**config.mk**
```make
export PLATFORM = ihp-sg13g2
export DESIGN_NAME = intc_ctrl
export DESIGN_NICKNAME = d
export VERILOG_FILES = /design/src/rtl/intc_pkg.sv /design/src/rtl/intc_prio_enc.sv /design/src/rtl/intc_ctrl.sv
export SDC_FILE = /design/constraint.sdc
export NUM_CORES = 1
export LEC_CHECK = 0
export BUFFER_PORTS_ARGS = -buffer_cell sg13g2_buf_2
export CORE_ASPECT_RATIO = 0.6
export CORE_MARGIN = 25
export CORE_UTILIZATION = 40
export CTS_BUF_LIST = sg13g2_buf_8 sg13g2_buf_16
export DETAILED_ROUTE_END_ITERATION = 16
export SLEW_MARGIN = 20
export SYNTH_ARGS = -nofsm -noshare
export SYNTH_HDL_FRONTEND = slang
export SYNTH_SLANG_ARGS = --single-unit
```
**constraint.sdc**
```tcl
create_clock -name CLK -period 1.1 [get_ports CLK]
set_clock_uncertainty 0.2 [all_clocks]
set_input_delay 0.165 -clock CLK [delete_from_list [all_inputs] [get_ports CLK]]
set_output_delay 0.165 -clock CLK [all_outputs]
set_load 0.02 [all_outputs]
```
**src/rtl/intc_pkg.sv**
```systemverilog
// Shared types and constants for the interrupt controller.
// Default IO port map and the handshake FSM state encoding.
package intc_pkg;

    localparam int ID_W = 3;

    localparam logic [7:0] INTC_MASK_PORT = 8'h30;
    localparam logic [7:0] INTC_PEND_PORT = 8'h31;
    localparam logic [7:0] INTC_ID_PORT   = 8'h32;

    typedef enum logic [1:0] {
        IDLE    = 2'd0,
        REQ     = 2'd1,
        SERVICE = 2'd2
    } intc_state_t;

endpackage

```
**src/rtl/intc_prio_enc.sv**
```systemverilog
// Fixed-priority encoder: lowest set index wins; purely combinational, no latency.
// No backpressure; valid is simply the OR of the request vector.
module intc_prio_enc
    import intc_pkg::*;
#(
    parameter int NUM_SRC = 8
) (
    input  logic [NUM_SRC-1:0] req,
    output logic               valid,
    output logic [ID_W-1:0]    idx
);

    always_comb begin
        idx = '0;
        // Scan from the top so the lowest set index is the last one written.
        for (int i = NUM_SRC - 1; i >= 0; i--) begin
            if (req[i]) begin
                idx = ID_W'(i);
            end
        end
    end

    assign valid = |req;

endmodule

```
**src/rtl/intc_ctrl.sv**
```systemverilog
// Interrupt controller: edge capture into pending, mask, fixed priority, INT_R/ACK/DONE handshake.
// Request is raised one edge after an eligible pending bit appears; registers on the MCU IO port bus.
module intc_ctrl
    import intc_pkg::*;
#(
    parameter int         NUM_SRC     = 8,
    parameter int         SYNC_STAGES = 2,
    parameter logic [7:0] MASK_PORT   = INTC_MASK_PORT,
    parameter logic [7:0] PEND_PORT   = INTC_PEND_PORT,
    parameter logic [7:0] ID_PORT     = INTC_ID_PORT
) (
    input  logic               CLK,
    input  logic               RESET,
    input  logic [NUM_SRC-1:0] IRQ_IN,
    input  logic [7:0]         PORT_ID,
    input  logic [7:0]         OUT_PORT,
    input  logic               IO_STRB,
    input  logic               INT_EN,
    input  logic               INT_ACK,
    input  logic               INT_DONE,
    output logic               INT_R,
    output logic [ID_W-1:0]    INT_ID,
    output logic               IN_SERVICE,
    output logic [7:0]         IN_PORT_DATA,
    output logic               IN_PORT_SEL
);

    logic [NUM_SRC-1:0] sync_lvl;
    logic [NUM_SRC-1:0] prev_lvl;
    logic [NUM_SRC-1:0] rise;
    logic [NUM_SRC-1:0] mask;
    logic [NUM_SRC-1:0] pending;
    logic [NUM_SRC-1:0] pending_nxt;
    logic [NUM_SRC-1:0] ack_clr;
    logic [NUM_SRC-1:0] eligible;
    logic               elig_vld;
    logic [ID_W-1:0]    winner;
    logic [ID_W-1:0]    int_id_nxt;
    intc_state_t        state;
    intc_state_t        state_nxt;
    logic               wr_mask;
    logic               wr_pend;
    logic               ack_fire;

    generate
        if (SYNC_STAGES == 0) begin : g_nosync
            assign sync_lvl = IRQ_IN;
        end else begin : g_sync
            logic [NUM_SRC-1:0] sync_q [SYNC_STAGES];
            always_ff @(posedge CLK) begin
                if (RESET) begin
                    for (int s = 0; s < SYNC_STAGES; s++) begin
                        sync_q[s] <= '0;
                    end
                end else begin
                    sync_q[0] <= IRQ_IN;
                    for (int s = 1; s < SYNC_STAGES; s++) begin
                        sync_q[s] <= sync_q[s-1];
                    end
                end
            end
            assign sync_lvl = sync_q[SYNC_STAGES-1];
        end
    endgenerate

    assign rise     = sync_lvl & ~prev_lvl;
    assign eligible = pending & mask;
    assign wr_mask  = IO_STRB && (PORT_ID == MASK_PORT);
    assign wr_pend  = IO_STRB && (PORT_ID == PEND_PORT);
    assign ack_fire = (state == REQ) && INT_ACK;

    intc_prio_enc #(
        .NUM_SRC (NUM_SRC)
    ) u_prio_enc (
        .req   (eligible),
        .valid (elig_vld),
        .idx   (winner)
    );

    always_comb begin
        ack_clr = '0;
        for (int i = 0; i < NUM_SRC; i++) begin
            if (ack_fire && (INT_ID == ID_W'(i))) begin
                ack_clr[i] = 1'b1;
            end
        end
    end

    // Clears are applied first so a same-cycle rising edge always survives.
    always_comb begin
        pending_nxt = pending & ~ack_clr;
        if (wr_pend) begin
            pending_nxt = pending_nxt & ~OUT_PORT[NUM_SRC-1:0];
        end
        pending_nxt = pending_nxt | rise;
    end

    always_comb begin
        state_nxt  = state;
        int_id_nxt = INT_ID;
        case (state)
            IDLE: begin
                if (INT_EN && elig_vld) begin
                    state_nxt  = REQ;
                    int_id_nxt = winner;
                end
            end
            REQ: begin
                if (INT_ACK) begin
                    state_nxt = SERVICE;
                end else if (!elig_vld || !INT_EN) begin
                    state_nxt = IDLE;
                end else begin
                    int_id_nxt = winner;
                end
            end
            SERVICE: begin
                if (INT_DONE) begin
                    state_nxt = IDLE;
                end
            end
            default: state_nxt = IDLE;
        endcase
    end

    always_ff @(posedge CLK) begin
        if (RESET) begin
            prev_lvl <= '0;
            mask     <= '0;
            pending  <= '0;
            state    <= IDLE;
            INT_ID   <= '0;
        end else begin
            prev_lvl <= sync_lvl;
            pending  <= pending_nxt;
            state    <= state_nxt;
            INT_ID   <= int_id_nxt;
            if (wr_mask) begin
                mask <= OUT_PORT[NUM_SRC-1:0];
            end
        end
    end

    assign INT_R      = (state == REQ);
    assign IN_SERVICE = (state == SERVICE);

    always_comb begin
        IN_PORT_DATA = 8'h00;
        IN_PORT_SEL  = 1'b0;
        if (PORT_ID == MASK_PORT) begin
            IN_PORT_DATA = 8'(mask);
            IN_PORT_SEL  = 1'b1;
        end else if (PORT_ID == PEND_PORT) begin
            IN_PORT_DATA = 8'(pending);
            IN_PORT_SEL  = 1'b1;
        end else if (PORT_ID == ID_PORT) begin
            IN_PORT_DATA = {IN_SERVICE, INT_R, 3'b000, INT_ID};
            IN_PORT_SEL  = 1'b1;
        end
    end

endmodule

```
==> results.cfg, run 1 <==
[cells_and_area]
fillers = 458
stdcell_area_um2 = 5690
seq_area_um2 = 2230
antennaDiodeCount = 0
fin_nets = 397
multi_input_area_um2 = 1700
utilization_pct = 62.3
drive_gt1_share_pct = 31.5
area_delta_synth_final_pct = 45.0

[placed_design]
place_area_um2 = 4820
dp_hpwl_mm = 6.04
place_ws_ns = -0.0877
gp_congestion = 0.541
numPortBuffers = 43

[global_route]
grt_pass1_vias = 1945
grt_overflow = 0
grt_pass1_wl_mm = 12.0
grt_usage_pct = 4.89
grt_max_degree = 9
antenna_found_initial = 0

[worst_setup_path]
worstPathMaxFanout = 2
critPathBufInv = 2
max_stage_delay_ns = 0.19
crit_type = flop to output pin
worst_ep_required_time_ns = 0.73
reg2reg_setup_slack_ns = -0.05
cp-end-kind = output pin
arrival_ns = 0.79
crit_slowest_cell = dfrbpq_2
worstSetupStartpointType = flop
path_delay_family = flip-flops
path_common_cell = buf_8
path_cells = buf_8, nor2b_2, a22oi_1, nor2_2, buf_8

[timing]
finalSetupViolations = 7
max_freq_mhz = 864
setup_ws_ns = -0.0570
period_needed_ns = 1.16
tightest_slew_ns = 0.206
slew_violations = 0
rsz0062_at_grt = yes
relSlewSlack_pct = 91.8
drv_fanout = 0
final-hold-violation-count = 0
timing.final.crit_share_pct = 105

[drt]
route.vias.total = 1837
routed_wirelength_mm = 8.00
drtAntennaViolNets = 0
first_iter_violations = 90
drcViolationCount = 0
detail_route.wl_per_cell_um = 21.7
dr.pass1.iters = 4
via_per_inst = 4.99

[power]
ir_drop_uv = 7780
p_leak_uw = 0.259
p_per_area_nw_per_um2 = 620

[die]
core_um2 = 9140
fp.dieW_um = 178
die_h_um = 127
nWellTaps = 0
rows = 19
dieArea_um2 = 22500
start_util_pct = 43.0
pin_count = 44

[logic_synthesis]
yosysUniqueCellTypes = 25
synth_simple_gate_area_share_pct = 24.9
netlist_instances = 214
ys_ff_latch = 45
avgSynthCellArea_um2 = 18.3
synth_compound_area_share_pct = 9.75
synth_xor_area_share_pct = 0
synth_comb_area_leader = simple AND/OR/NAND/NOR gates
synth.area.mux_share_pct = 6.01
synth_seq_area_share_pct = 56.2
synthesis.area_um2 = 3920
yosysWarningCount = 1
synth-main-ff-cell = dfrbpq_1

[outcome]
status = finished, violations left
violations = setup timing

[clock_network]
clk_pin_slew_ns = 0.03
cts.path.max_buffers = 2
cts.sinks = 45
clk_latency_ns = 0.18
htree_num_levels = 3
cts-root-buf = buf_8
cts_tree = built
cts_buffers = 9

[worst_hold_path]
hold_path.class = input port to flop

[run]
cap_violations = 0
[metrics by stage]
step	hold slack, ns	setup TNS, ns	total power (µW)	instances
2_1_floorplan	0.0464	-0.0191	2400	258
6_report	0.00843	-0.259	3530	368
3_5_place_dp	0.0505	-1.26	2470	321
4_1_cts	0.00400	-0.300	3530	352
3_3_place_gp	0.0475	-1.09	2470	321
5_1_grt	0.00677	-0.980	3650	368
[kinds of logic (layout without fill, tap and decap cells)]
family,count (synthesis),in the layout
and+or+nand+nor,108,108
DFF,45,45
AOI/OAI and AO/OA,35,35
muxes,13,13
buffers and inverters,12,122
other,1,45
[where the power goes]
| group | total, µW | switching (µW) | internal [µW] |
|---|---|---|---|
| clock | 1030 | 421 | 609 |
| sequential | 2290 | 12.6 | 2270 |
| combinational | 213 | 90.7 | 123 |
[timing repair]
action | in CTS | in global routing
gates cloned | 0 | 0
setup endpoints to repair | 10 | 29
pin swaps | 10 | 20
hold buffers | 9 | 0
gates resized for setup | 25 | 32
hold endpoints to repair | 9 | 0
setup buffers | 12 | 16
[placed cells by master (no fill, tap or decap), drive strengths merged]
cell type	instances
o21ai	6
nor3	6
mux2	13
nor2b	46
inv	6
a22oi	10
nand2	8
or2	1
dfrbpq	45
nor2	11
nand2b	25
nand4	3
a221oi	8
a21oi	10
tiehi	45
buf	107
a21o	1
nand3	3
and4	2
and2	3
dlygate4sd3	9
[synth_stat cells (2+ instances only)]
library cell | count | area [µm²]
dfrbpq_1 | 45 | 2200
nor2b_1 | 44 | 399
nand2b_1 | 25 | 227
mux2_1 | 13 | 236
nor2_1 | 11 | 79.8
a21oi_1 | 10 | 90.7
a22oi_1 | 10 | 108
a221oi_1 | 8 | 116
nand2_1 | 8 | 58.1
o21ai_1 | 6 | 54.4
nor3_1 | 5 | 45.4
and2_1 | 3 | 27.2
buf_1 | 3 | 21.8
buf_2 | 3 | 27.2
inv_1 | 3 | 16.3
nand3_1 | 3 | 27.2
nand4_1 | 3 | 32.7
and4_1 | 2 | 29.0
buf_4 | 2 | 29.0
nor2b_2 | 2 | 25.4
[layout make-up]
type                       instances  area share, %
inverter                           3          0.287
timing repair buffer             107           20.9
multi-input combinational        156           29.9
clock inverter                     3          0.287
tie                               45           5.74
clock buffer                       9           3.73
sequential                        45           39.1
[registers in the layout, summed over array words and instances (netlist names)]
register       cells
state              2
INT_ID             3
prev_lvl           8
pending            8
g_sync.sync_q     16
mask               8
[layer usage]
layer / part of all wire (%) / routed length (µm) / track usage, %
Metal5: 0 / 0 / 0
Metal3: 48 / 3830 / 8.67
Metal4: 0.74 / 59 / 0
Metal2: 51 / 4110 / 11.2
[path summary, 6_finish.rpt]
path | from | endpoint | depth (start not counted)
worst max register to register | mask[3]$_SDFFE_PP0P_ | INT_ID[0]$_SDFFE_PP0P_ | 6
worst min-delay path | OUT_PORT[7] | pending[7]$_SDFF_PP0_ | 3
worst min register to register | g_sync.sync_q[0][2]$_SDFF_PP0_ | g_sync.sync_q[0][10]$_SDFF_PP0_ | 1
worst max-delay path | state[0]$_SDFFE_PP0P_ | IN_PORT_DATA[6] | 5
[worst min-delay path: stages]
cell and delay, ns:
buf_2 0.06, a21oi_1 0.05, nand2b_1 0.07
Note: power is estimated with default switching activity, not from simulation.
==> run 2, diff against run 1 <==
CORE_MARGIN = unset   (was 25)
==> run 2 against run 1 <==
The run still ends with setup timing unresolved. Critical path type unchanged. Hold slack improved by 0.0058 ns. Largest cell class unchanged. Clock-buffer cell count did not move. Largest power group unchanged. Flip-flop and latch count did not move.
==> results.cfg, run 2 (same netlist as run 1, synthesis figures left out) <==
[outcome]
status = finished, violations left
violations = setup timing

[global_route]
grt_use_metal2_pct = 14.5
grt_pass1_wl_mm = 12.1
antenna_found_initial = 0
grt_max_degree = 9
busiest_layer = Metal2
grt_pass1_vias = 1944
grt_overflow = 0
grt_usage_pct = 6.08
grt_use_metal4_pct = 0
use_metal3_pct = 10.3

[drt]
drtAntennaViolNets = 0
dr.pass1.iters = 4
routed_wirelength_mm = 8.05
via_per_inst = 5.06
detail_route.wl_per_cell_um = 21.9
first_iter_violations = 128
route.vias.total = 1858
drcViolationCount = 0

[cells_and_area]
area_delta_synth_final_pct = 47.1
utilization_pct = 63.2
stdcell_area_um2 = 5770
drive_gt1_share_pct = 31.9
fillers = 463
multi_input_area_um2 = 1690
antennaDiodeCount = 0
final_cell_mix = buf_2 (48), tiehi (45), nor2b_1 (37)
largest_reg_flops = 16
fin_nets = 396
seq_area_um2 = 2230
final_common_cell = buf_2
regMostFlops = g_sync.sync_q

[die]
core_um2 = 9140
fp.dieW_um = 163
rows = 19
die_h_um = 112
start_util_pct = 43.0
nWellTaps = 0
dieArea_um2 = 18200
pin_count = 44

[timing]
max_freq_mhz = 852
finalSetupViolations = 8
setup_tns_ns = -0.231
rsz0062_at_grt = yes
slew_violations = 0
setup_ws_ns = -0.0740
tightest_slew_ns = 0.209
timing.final.crit_share_pct = 107
drv_fanout = 0
relSlewSlack_pct = 91.7
fin_hold_ws_ns = 0.0142
final-hold-violation-count = 0
period_needed_ns = 1.17

[worst_setup_path]
worstPathMaxFanout = 2
path_delay_family = buffers and inverters
path_common_cell = buf_2
cp-end-kind = output pin
arrival_ns = 0.81
ff2ff_path_depth = 6
cp.depth = 5
reg2reg_to = pending[7]$_SDFF_PP0_
r2r_start = state[0]$_SDFFE_PP0P_
path_cells = buf_2, mux2_1, a22oi_1, nor2_1, buf_2
worstSetupEndpoint = IN_PORT_DATA[2]
crit_slowest_cell = dfrbpq_2
crit_start = mask[2]$_SDFFE_PP0P_
reg2reg_setup_slack_ns = -0.02
worst_ep_required_time_ns = 0.73
critPathBufInv = 2
worstSetupStartpointType = flop
crit_type = flop to output pin
max_stage_delay_ns = 0.18

[placed_design]
gp_congestion = 0.466
dp_hpwl_mm = 5.65
place_ws_ns = -0.0942
numPortBuffers = 43
place_area_um2 = 4830

[worst_hold_path]
hold_path.class = input port to flop
hold_depth = 3

[clock_network]
cts-root-buf = buf_8
cts_buffers = 9
clk_latency_ns = 0.17
cts_tree = built
htree_num_levels = 3
cts.sinks = 45
cts.path.max_buffers = 2
clk_pin_slew_ns = 0.03

[power]
p_per_area_nw_per_um2 = 613
p_leak_uw = 0.255
ir_drop_uv = 12200

[run]
cap_violations = 0
## run 2: changes by cell type in the layout (fill, tap and decap cells not counted), sizes merged
cell         change
dlygate4sd3      -1
## run 2: where the power goes
group | total [µW] | switching [µW] | internal (µW)
Combinational | 232 | 93.6 | 139
Sequential | 2290 | 12.9 | 2270
Clock | 1020 | 413 | 609
Total | 3540 | 520 | 3020
## run 2: worst min-delay path by stage
stage,startpoint,endpoint,slack [ns]
floorplan,g_sync.sync_q[0][2]$_SDFF_PP0_,g_sync.sync_q[0][10]$_SDFF_PP0_,0.05
global placement,g_sync.sync_q[0][1]$_SDFF_PP0_,g_sync.sync_q[0][9]$_SDFF_PP0_,0.05
detailed placement,g_sync.sync_q[0][3]$_SDFF_PP0_,g_sync.sync_q[0][11]$_SDFF_PP0_,0.05
CTS,OUT_PORT[7],pending[7]$_SDFF_PP0_,0.009
global route,OUT_PORT[7],pending[7]$_SDFF_PP0_,0.008
finish,OUT_PORT[7],pending[7]$_SDFF_PP0_,0.01
## run 2: final cells by class
cell class | count | area share, %
repair buffers | 106 | 22.2
flip-flops and latches | 45 | 38.6
tie cells | 45 | 5.66
inverters | 3 | 0.283
multi-input cells | 156 | 29.4
clock inverters | 3 | 0.283
clock buffers | 9 | 3.68
## run 2: repair_timing
| action | in CTS | in global routing |
|---|---|---|
| hold buffers | 8 | 0 |
| setup buffers | 22 | 7 |
| endpoints found under the setup margin | 9 | 30 |
| pin swaps | 12 | 13 |
| endpoints found under the hold margin | 8 | 0 |
| gates resized for setup | 27 | 36 |
## run 2: through the flow
step,cells,power [µW]
2_1_floorplan,258,2400
3_3_place_gp,321,2470
3_5_place_dp,321,2470
4_1_cts,362,3540
5_1_grt,367,3650
6_report,367,3540
## run 2: worst register-to-register path: stages (launching register included)
cell	delay (ns)
dfrbpq_2	0.20
buf_8	0.08
buf_1	0.06
nand4_1	0.18
o21ai_1	0.14
a21oi_1	0.06
nand2b_1	0.08
## run 2: metal layers
metal	routed length (µm)	vias to the layer above
Metal2	4170	789
Metal5	0	-
Metal1	-	1032
Metal3	3690	37
Metal4	200	0
